File: src/rtl/fifo_rd_ctrl.sv
// -----------------------------------------------------------------------------
// fifo_rd_ctrl
// Read-side controller of a dual-clock asynchronous FIFO. Everything here runs
// in the read clock domain.
//
// Ports:
//   rclk        in   read-domain clock, rising edge
//   rrst_n      in   asynchronous active-low reset (release synchronised outside)
//   rinc        in   read request from the consumer
//   rwptr_gray  in   Gray write pointer from the write domain (async to rclk)
//   raddr       out  RAM read address (low bits of the binary read pointer)
//   rptr_gray   out  registered Gray read pointer, to the write-side synchroniser
//   rempty      out  registered empty flag
//   rvalid      out  one-cycle strobe: RAM read data for the accepted read valid
//   rlevel      out  occupancy seen from the read domain, 0..2^ADDR_WIDTH
// -----------------------------------------------------------------------------
module fifo_rd_ctrl #(
  parameter int ADDR_WIDTH = 3
) (
  input  logic                  rclk,
  input  logic                  rrst_n,
  input  logic                  rinc,
  input  logic [ADDR_WIDTH:0]   rwptr_gray,
  output logic [ADDR_WIDTH-1:0] raddr,
  output logic [ADDR_WIDTH:0]   rptr_gray,
  output logic                  rempty,
  output logic                  rvalid,
  output logic [ADDR_WIDTH:0]   rlevel
);

  localparam int PW = ADDR_WIDTH + 1;

  logic [PW-1:0] r_rq1_wptr;
  logic [PW-1:0] r_rq2_wptr;
  logic [PW-1:0] r_rbin;
  logic [PW-1:0] r_rgray;
  logic          r_rempty;
  logic          r_rvalid;

  logic          w_acc;
  logic [PW-1:0] w_rbin_next;
  logic [PW-1:0] w_rgray_next;
  logic [PW-1:0] w_wbin;

  // A read while empty is dropped entirely.
  assign w_acc        = rinc & ~r_rempty;
  assign w_rbin_next  = r_rbin + {{(PW-1){1'b0}}, w_acc};
  assign w_rgray_next = (w_rbin_next >> 1) ^ w_rbin_next;

  // Gray-to-binary of the synchronised write pointer: bit i is the XOR of all
  // Gray bits at or above i.
  generate
    for (genvar gi = 0; gi < PW; gi++) begin : g_g2b
      assign w_wbin[gi] = ^r_rq2_wptr[PW-1:gi];
    end
  endgenerate

  // Two-flop synchroniser, nothing between the stages.
  always_ff @(posedge rclk or negedge rrst_n) begin
    if (!rrst_n) begin
      r_rq1_wptr <= '0;
      r_rq2_wptr <= '0;
    end else begin
      r_rq1_wptr <= rwptr_gray;
      r_rq2_wptr <= r_rq1_wptr;
    end
  end

  // Pointers, empty and valid. Empty compares the next Gray pointer with the
  // synchronised write pointer sampled before this edge, so the accept that
  // takes the last entry raises empty at the same edge.
  always_ff @(posedge rclk or negedge rrst_n) begin
    if (!rrst_n) begin
      r_rbin   <= '0;
      r_rgray  <= '0;
      r_rempty <= 1'b1;
      r_rvalid <= 1'b0;
    end else begin
      r_rbin   <= w_rbin_next;
      r_rgray  <= w_rgray_next;
      r_rempty <= (w_rgray_next == r_rq2_wptr);
      r_rvalid <= w_acc;
    end
  end

  assign raddr     = r_rbin[ADDR_WIDTH-1:0];
  assign rptr_gray = r_rgray;
  assign rempty    = r_rempty;
  assign rvalid    = r_rvalid;
  // Modulo subtraction handles pointer wrap; range is 0..depth.
  assign rlevel    = w_wbin - r_rbin;

endmodule
File: config.mk
export PLATFORM = asap7
export DESIGN_NAME = fifo_rd_ctrl
export DESIGN_NICKNAME = d
export VERILOG_FILES = /design/src/rtl/fifo_rd_ctrl.sv
export SDC_FILE = /design/constraint.sdc
export NUM_CORES = 1
export LEC_CHECK = 0
export BUFFER_PORTS_ARGS = -buffer_cell BUFx2_ASAP7_75t_R
export CAP_MARGIN = 5
export CELL_PAD_IN_SITES_DETAIL_PLACEMENT = 1
export CELL_PAD_IN_SITES_GLOBAL_PLACEMENT = 1
export CORE_ASPECT_RATIO = 0.7
export CORE_MARGIN = 1
export CORE_UTILIZATION = 39
export CORNER = TC
export DETAILED_ROUTE_END_ITERATION = 10
export GPL_ROUTABILITY_DRIVEN = 0
export GPL_TIMING_DRIVEN = 0
export HOLD_SLACK_MARGIN = 2.0
export PLACE_DENSITY_LB_ADDON = 0.1
export SLEW_MARGIN = 15
export SYNTH_ARGS = -nofsm -noshare
export SYNTH_HDL_FRONTEND = slang
export SYNTH_SLANG_ARGS = --single-unit
File: constraint.sdc
# times in ps, capacitances in fF
create_clock -name rclk -period 370 [get_ports rclk]
set_clock_uncertainty 10 [all_clocks]
set_input_delay 74 -clock rclk [delete_from_list [all_inputs] [get_ports rclk]]
set_output_delay 74 -clock rclk [all_outputs]
set_load 1 [all_outputs]
==> run metrics, run 1 <==
r2r startpoint r_rbin[1]; critical path's slowest cell DFFASRHQNx1; vias per cell 4.57; drt pass-1 iters 2; Worst-Skew Late Latency 44 ps; Syn Area/Cell 0.167 um^2; Final Critical Period 441 ps; sequential element share of the synthesized area 0.528; worst rel slew slack 0.768; first-pass GRT wire length 326 um; share of cells above drive strength 1 0.521; Seq cells post-synth 17; vias in the first global route 776; min-delay src rwptr_gray[2]; failing checks negative setup slack; Slew @ Worst Pin 74.3 ps; CP Launch Type flip-flop; Die Y 6.68 um; Pwr Density 17900 nW/um^2; setup slack after layout -71.3 ps; largest net degree at the start of global routing 18; CP most frequent cell XNOR2x2; DRC viols 0; Detailed Route Iter0 Violations 4; Post-DP HPWL 147 um; Antenna Nets Post-Route 0; crit path cell chain XOR2x2 -> XNOR2x2 -> XNOR2x2 -> OR2x2 -> FAx1 -> XOR2x2 -> XNOR2x2 -> BUFx3; crit share post-route 1.19; GRT Residual Overflow 0; cts bufs inserted 3; # fillers 223; kind of cell adding the most delay to the critical path XOR/XNOR gates; final setup vio count 3; Pleak 10.0 nW; PnR Total Power 0.000294 W; clock sinks 17; Warnings, synthesis 1; multi-input logic area 4.77 um^2; Reg2Reg Depth 6; largest family of logic cells by synthesized area XOR/XNOR gates; die area 58.0 um^2; wire per inst 1.25 um; FF/Latch Area 6.44 um^2; post-synthesis adder-cell area fraction 0.0167; Levels on crit path 8; fin. max-slew vios 0; XOR/XNOR Fraction of Synth Area 0.225; end point of the critical path rlevel[2]; Crit path arrival time 357 ps; outcome finished with violations; DP Worst Slack -35.7 ps; GRT Resource Usage Total 0.0464; core area 30.5 um^2; Worst VDD drop 3.22 mV; Detailed Route WL 194 um; total number of vias 708; worst min-delay path class input pin to flip-flop; crit path from r_rq2_wptr[3]; CTS tree done; Clk pin slew, worst setup/hold paths 29 ps; Initial Utilization 0.400; most common cell after layout, fill and taps aside BUFx2; f_max 2270 MHz; Hold-fix buffers, CTS 0; Compound-Gate Fraction of Synth Area 0.0633; element type at the critical path end output port; most frequent cells in the layout BUFx2, INVx1, DFFASRHQNx1, TIEHIx1; RSZ-0062 raised after global routing yes; max incr delay on CP 68 ps; I/O pin count 20; Cells after Synth 73; max cap viols 0; reg2reg end rempty; maximum clock path buffer count 2; nets@finish 130; CTS root buf BUFx2; R2R Setup Slk 98 ps; CP max FO 3; Critical Path RT 286 ps; # diodes 0; Site Rows 17; number of port buffers 19; CP Class flip-flop to output port; crit path buf inv count 1; Layout area overhead 34.4%; H-tree levels 1; Die X 8.69 um; Netlist cell types 18; simple-gate share of the synthesized area 0.0860; Hold Vio Cnt, Final 0; Synth Cell Area 12.2 um^2
==> power breakdown <==
group          switching, W   total, W  internal (W)
registers         0.0000124  0.0000846     0.0000721
clock network     0.0000167  0.0000277     0.0000110
logic             0.0000672   0.000182      0.000114
==> timing repair <==
action | in CTS | in global routing
endpoints found under the hold margin | 0 | 0
pin swaps | 8 | 7
resized for setup | 3 | 0
setup buffers | 6 | 4
gates cloned | 0 | 0
endpoints found under the setup margin | 4 | 4
==> cells by family after synthesis <==
logic type,Yosys count
AND/OR/NAND/NOR,11
flip-flops,17
AO/OA/AOI/OAI,7
XOR/XNOR,17
buffers and inverters,19
adder cells (fa/ha/maj),1
other,1
==> flip-flops by register name, summed over array words and instances (netlist names) <==
signal / count
rvalid: 1
r_rq2_wptr: 4
rptr_gray: 3
rempty: 1
r_rbin: 4
r_rq1_wptr: 4
==> routing by layer <==
metal  global-route usage  routed length (um)  up-vias
M7                      0                   0        -
M2                 0.0788                  71      388
M3                  0.102                 100       24
M1                      -                   -      288
M5                 0.0166                   6        0
M4                 0.0301                  15        8
M6                      0                   0        0
==> synth_stat cells <==
| master | number | share of area |
|---|---|---|
| OR2x2 | 2 | 0.014 |
| AND4x2 | 1 | 0.0096 |
| OA211x2 | 1 | 0.0096 |
| AND2x2 | 2 | 0.014 |
| DFFASRHQNx1 | 17 | 0.53 |
| NOR2x1 | 2 | 0.014 |
| INVx2 | 1 | 0.0048 |
| XOR2x1 | 1 | 0.014 |
| XOR2x2 | 4 | 0.053 |
| FAx1 | 1 | 0.017 |
| OA22x2 | 1 | 0.012 |
| TIEHIx1 | 1 | 0.0036 |
| OR3x1 | 3 | 0.022 |
| INVx1 | 17 | 0.061 |
| BUFx6f | 1 | 0.012 |
| XNOR2x2 | 12 | 0.16 |
| NAND2x2 | 1 | 0.012 |
| OA21x2 | 5 | 0.042 |
==> stage by stage <==
step | utilization | hold WS (ps) | cell area, um^2 | cells | TNS [ps]
after floorplan | - | 36.6 | 12.9 | 89 | -6.80
after global placement | 0.501 | 36.7 | 15.3 | 142 | -34.7
after detailed placement | 0.501 | 37.2 | 15.3 | 142 | -38.7
after CTS | 0.529 | 14.1 | 16.1 | 152 | -131
after global routing | 0.538 | 11.0 | 16.4 | 155 | -158
final | 0.538 | 15.5 | 16.4 | 155 | -120
==> layout make-up <==
type / instances / share of cell area
Buffer: 1 / 0.00889
Clock buffer: 4 / 0.0178
Inverter: 18 / 0.0489
Multi-Input combinational cell: 36 / 0.291
Sequential cell: 17 / 0.393
Tap cell: 34 / 0.0604
Tie cell: 17 / 0.0453
Timing Repair Buffer: 28 / 0.135
==> worst min-delay path by stage <==
stage                         end  cells after the start
detailed placement  r_rq2_wptr[2]                      1
finish              r_rq1_wptr[2]                      1
floorplan           r_rq2_wptr[0]                      1
CTS                 r_rq1_wptr[2]                      1
global route        r_rq1_wptr[2]                      1
global placement    r_rq2_wptr[2]                      1
No activity file was read; power rests on OpenSTA's default activity.
==> run 2: changes to the inputs <==
--- a/config.mk
+++ b/config.mk
@@ -5,13 +5,14 @@
 export SDC_FILE = /design/constraint.sdc
 export NUM_CORES = 1
 export LEC_CHECK = 0
+export ABC_AREA = 1
 export BUFFER_PORTS_ARGS = -buffer_cell BUFx2_ASAP7_75t_R
 export CAP_MARGIN = 5
 export CELL_PAD_IN_SITES_DETAIL_PLACEMENT = 1
 export CELL_PAD_IN_SITES_GLOBAL_PLACEMENT = 1
 export CORE_ASPECT_RATIO = 0.7
 export CORE_MARGIN = 1
-export CORE_UTILIZATION = 39
+export CORE_UTILIZATION = 44
 export CORNER = TC
 export DETAILED_ROUTE_END_ITERATION = 10
 export GPL_ROUTABILITY_DRIVEN = 0
==> constraint.sdc (replaced) <==
# times in ps, capacitances in fF
create_clock -name rclk -period 490 [get_ports rclk]
set_clock_uncertainty 10 [all_clocks]
set_input_delay 98 -clock rclk [delete_from_list [all_inputs] [get_ports rclk]]
set_output_delay 98 -clock rclk [all_outputs]
set_load 1 [all_outputs]
==> run 2 against run 1 <==
Effect of this change:
- global-route usage is essentially flat
- critical path depth fell by 1
- count of clock-buffer cells in the layout unchanged
- the run now ends clean
- flip-flop and latch count unchanged
==> run metrics, run 2 <==
Hold Vio Cnt, Final 0; Netlist cell types 20; clock sinks 17; CP Launch Type flip-flop; most common cell after layout, fill and taps aside BUFx2; vias per cell 4.68; worst min-delay path class flip-flop to flip-flop; number of port buffers 19; clock power share 0.127; final setup vio count 0; Slew @ Worst Pin 88.3 ps; outcome finished, final reports clean; CP max FO 5; core area 30.7 um^2; nets@finish 140; # diodes 0; switch share 0.390; element type at the critical path end output port; share of cells above drive strength 1 0.328; maximum clock path buffer count 2; Detailed Route Iter0 Violations 2; Site Rows 17; PnR Total Power 0.000216 W; Syn Area/Cell 0.153 um^2; Die X 8.76 um; total number of vias 772; Initial Utilization 0.458; drt pass-1 iters 2; routed wl M3 101 um; wire per inst 1.19 um; # fillers 222; Cells after Synth 92; Pleak 10.3 nW; crit share post-route 0.891; worst hold margin 34.3 ps; Logic pwr share 0.574; GRT Resource Usage Total 0.0460; Die Y 6.73 um; RSZ-0062 raised after global routing no; top_reg_cell synth DFFASRHQNx1; Warnings, synthesis 1; Synth async-reset ratio 1.00; CTS root buf BUFx2; most common cell in the netlist INVx1; Worst VDD drop 2.51 mV; Crit path arrival time 328 ps; CP Class flip-flop to output port; f_max 2290 MHz; Detailed Route WL 197 um; fin. max-slew vios 0; top cell type's share of synthesized area 0.458; GRT Residual Overflow 0; Seq pwr share 0.298; Final Critical Period 436 ps; most frequent cells in the layout BUFx2, INVx1, DFFASRHQNx1, TIEHIx1, NOR2x1; Seq cells post-synth 17; CTS resizes 0; cell taking the most area after synthesis DFFASRHQNx1; wl on M2 75 um; I/O pin count 20; total negative slack 0 ps; first-pass GRT wire length 332 um; max cap viols 0; biggest regs r_rbin x4, r_rq1_wptr x4, r_rq2_wptr x4; Post-DP HPWL 174 um; Cell Int Power 0.000132 W; vias in the first global route 760; worst rel slew slack 0.724; CTS tree done; H-tree levels 1; largest net degree at the start of global routing 18; Synth Cell Area 14.1 um^2; Antenna Nets Post-Route 0; synth top area cells DFFASRHQNx1, XOR2x2, XOR2x1; cts bufs inserted 3; Pwr Density 12300 nW/um^2; Top Metal Used M5; M4 wire len 11 um; most frequent cells after synthesis INVx1, DFFASRHQNx1, NOR2x1; DRC viols 0; die area 59.0 um^2; Layout area overhead 24.9%; Hold-fix buffers, CTS 0; Clk pin slew, worst setup/hold paths 31 ps; Worst-Skew Late Latency 45 ps; Critical Path RT 382 ps; sw power 0.0000843 W; Post-CTS Setup Bufs 0; sequential element share of the synthesized area 0.458
## run 2: cell count changes after synthesis, sizes merged, moves of 2 or more
cell   previous run  this run
OR2               2         0
NOR2              2        12
OAI21             0         3
INV              18        22
AOI21             0         6
XNOR2            12         3
XOR2              5        13
OR3               3         0
OA21              5         0
NAND2             1         9
## run 2: logic make-up after synthesis
family,share of synthesized area
xor+xnor,0.189
compound gates,0.0746
fa+ha+maj,0.0145
simple gates,0.166
flops,0.458
other cells,0.00311
buf+inv,0.0953
## run 2: final timing paths
kind | from | endpoint | slack (ps) | cells past startpoint
worst max-delay path | r_rq2_wptr[2] | rlevel[1] | 54 | 7
worst min-delay path | r_rq1_wptr[0] | r_rq2_wptr[0] | 34 | 1
worst max register to register | r_rbin[1] | rempty | 239 | 5
worst min register to register | r_rq1_wptr[0] | r_rq2_wptr[0] | 34 | 1
max in group asynchronous | rrst_n | rempty | 380 | 1
min in group asynchronous | rrst_n | r_rq1_wptr[0] | 46 | 1
## run 2: metrics by stage
| step | cells | worst slack, ps | util | instance area [um^2] |
|---|---|---|---|---|
| floorplan | 108 | 141 | - | 14.8 |
| global placement | 161 | 113 | 0.558 | 17.1 |
| detailed placement | 161 | 108 | 0.558 | 17.1 |
| CTS | 165 | 52.9 | 0.572 | 17.6 |
| global route | 165 | 40.9 | 0.572 | 17.6 |
| finish | 165 | 53.6 | 0.572 | 17.6 |
## run 2: routing by layer
layer / up-vias / track usage
M7: - / 0
M6: 0 / 0
M5: 0 / 0.0181
M4: 14 / 0.0252
M3: 26 / 0.0940
M2: 421 / 0.0891
M1: 311 / -
## run 2: layout make-up
| cell class | instances | area [um^2] | share of cell area |
|---|---|---|---|
| clock buffer | 4 | 0.423 | 0.0241 |
| buffer | 2 | 0.292 | 0.0166 |
| multi-input combinational | 50 | 6.24 | 0.355 |
| tap | 34 | 0.991 | 0.0564 |
| inverter | 22 | 1.05 | 0.0598 |
| sequential | 17 | 6.44 | 0.367 |
| timing repair buffer | 19 | 1.39 | 0.0788 |
| tie | 17 | 0.744 | 0.0423 |
## run 2: critical path: stages (launching register included)
cell	delay (ps)
DFFASRHQNx1	89
XOR2x1	44
NAND2x1	30
AOI21x1	20
INVx1	19
FAx1	45
INVx1	13
BUFx2	21
## run 2: power by group through the flow
stage / clock, W / combinational, W / sequential, W
2_1_floorplan: 0 / 0.0000963 / 0.0000646
3_3_place_gp: 0 / 0.000125 / 0.0000656
3_5_place_dp: 0 / 0.000126 / 0.0000658
4_1_cts: 0.0000281 / 0.000126 / 0.0000646
5_1_grt: 0.0000291 / 0.000131 / 0.0000652
6_report: 0.0000275 / 0.000124 / 0.0000644
==> run 3: changes to the inputs <==
--- a/config.mk
+++ b/config.mk
@@ -12,7 +12,7 @@
 export CELL_PAD_IN_SITES_GLOBAL_PLACEMENT = 1
 export CORE_ASPECT_RATIO = 0.7
 export CORE_MARGIN = 1
-export CORE_UTILIZATION = 44
+export CORE_UTILIZATION = 47
 export CORNER = TC
 export DETAILED_ROUTE_END_ITERATION = 10
 export GPL_ROUTABILITY_DRIVEN = 0
==> constraint.sdc (replaced) <==
# times in ps, capacitances in fF
create_clock -name rclk -period 530 [get_ports rclk]
set_clock_uncertainty 10 [all_clocks]
set_input_delay 106 -clock rclk [delete_from_list [all_inputs] [get_ports rclk]]
set_output_delay 106 -clock rclk [all_outputs]
set_load 1 [all_outputs]
==> run 3 against run 2 <==
Effect of this change:
- setup slack improved by 34 ps
- cell count decreased by 1.2%
- highest routed layer unchanged
- non-clock buffer count stayed put
- sequential share of layout area grew 0.12 points
- clock power down 7%
==> run metrics, run 3 (same netlist as run 2, synthesis figures left out) <==
outcome finished, final reports clean; Hold-fix buffers, CTS 0; post-route insts no fill 163; Clk pin slew, worst setup/hold paths 30 ps; min-delay src r_rq1_wptr[0]; fin. max-slew vios 0; Die X 8.54 um; GRT Resource Usage Total 0.0516; most common cell after layout, fill and taps aside BUFx2; CP max FO 5; CP Class flip-flop to output port; CTS tree done; clock sinks 17; Crit path arrival time 326 ps; kind of cell adding the most delay to the critical path flip-flops; routed wl M3 99 um; critical path's slowest cell DFFASRHQNx1; cts bufs inserted 3; drt pass-1 iters 3; # diodes 0; Layout area overhead 24.5%; Final Critical Period 442 ps; Pwr Density 11400 nW/um^2; total number of vias 791; Post-CTS Setup Bufs 0; GRT Residual Overflow 0; H-tree levels 1; Antenna Nets Post-Route 0; die area 56.2 um^2; Detailed Route WL 200 um; biggest regs r_rbin x4, r_rq1_wptr x4, r_rq2_wptr x4; vias in the first global route 856; CP Launch Type flip-flop; # fillers 195; multi-input logic area 6.24 um^2; Top Metal Used M5; wire per inst 1.23 um; core area 28.0 um^2; number of port buffers 19; placed insts 159; f_max 2260 MHz; largest net degree at the start of global routing 18; most frequent cells in the layout BUFx2, INVx1, DFFASRHQNx1, TIEHIx1, NOR2x1; Post-DP HPWL 172 um; crit path from r_rq2_wptr[2]; crit path cell chain XOR2x1 -> NAND2x1 -> AOI21x1 -> INVx1 -> FAx1 -> INVx1 -> BUFx2; DRC viols 0; RSZ-0062 raised after global routing no; Slew @ Worst Pin 87.4 ps; Initial Utilization 0.503; Site Rows 16; max cap viols 0; CP most frequent cell INVx1; element type at the critical path end output port; max incr delay on CP 89 ps; total negative slack 0 ps; Detailed Route Iter0 Violations 9; nets@finish 140; Worst VDD drop 2.08 mV; share of cells above drive strength 1 0.328; PnR Total Power 0.000200 W; Hold Vio Cnt, Final 0; FF/Latch Area 6.44 um^2; Pleak 10.3 nW; I/O pin count 20; Worst-Skew Late Latency 45 ps; CTS resizes 0; CTS root buf BUFx2; M4 wire len 22 um; maximum clock path buffer count 2; wl on M2 69 um; r2r startpoint r_rbin[1]; worst rel slew slack 0.727; vias per cell 4.85; Die Y 6.58 um; first-pass GRT wire length 351 um; final setup vio count 0; crit path buf inv count 3; crit share post-route 0.835; worst min-delay path class flip-flop to flip-flop; Critical Path RT 414 ps
## run 3: layout make-up
type / instances / share of cell area
well taps: 32 / 0.0533
inverters: 22 / 0.0599
multi-input cells: 50 / 0.356
clock buffers: 4 / 0.0241
tie cells: 17 / 0.0425
flip-flops and latches: 17 / 0.368
repair buffers: 19 / 0.0791
plain buffers: 2 / 0.0167
## run 3: final timing paths
path	end	slack (ps)	cells after the start
max in group asynchronous	rempty	412	1
max	rlevel[1]	88	7
min in group asynchronous	rptr_gray[0]	53	1
min	r_rq2_wptr[0]	34	1
max reg2reg	rempty	278	7
min reg2reg	r_rq2_wptr[0]	34	1
## run 3: metrics by stage
stage | worst slack [ps] | hold slack (ps) | utilization | cell area (um^2)
detailed placement | 142 | 37.7 | 0.610 | 17.1
floorplan | 173 | 36.6 | - | 14.8
global route | 74.9 | 34.6 | 0.626 | 17.5
global placement | 144 | 36.8 | 0.610 | 17.1
CTS | 86.0 | 34.9 | 0.626 | 17.5
finish | 87.6 | 34.5 | 0.626 | 17.5
## run 3: report_power, final
group	total [W]	internal [W]	switching, W
Sequential	0.0000596	0.0000494	0.0000102
Combinational	0.000115	0.0000588	0.0000563
Clock	0.0000256	0.0000137	0.0000118
## run 3: routing by layer
metal	global-route usage	up-vias
M1	-	310
M2	0.0963	430
M3	0.109	39
M4	0.0346	12
M5	0.0128	0
M6	0	0
M7	0	-
## run 3: worst register-to-register path: cells and delay by family (launching register included)
kind | cells | stage delay [ps]
AOI/OAI and AO/OA | 1 | 13
buffers and inverters | 1 | 33
DFF | 1 | 97
and+or+nand+nor | 5 | 98
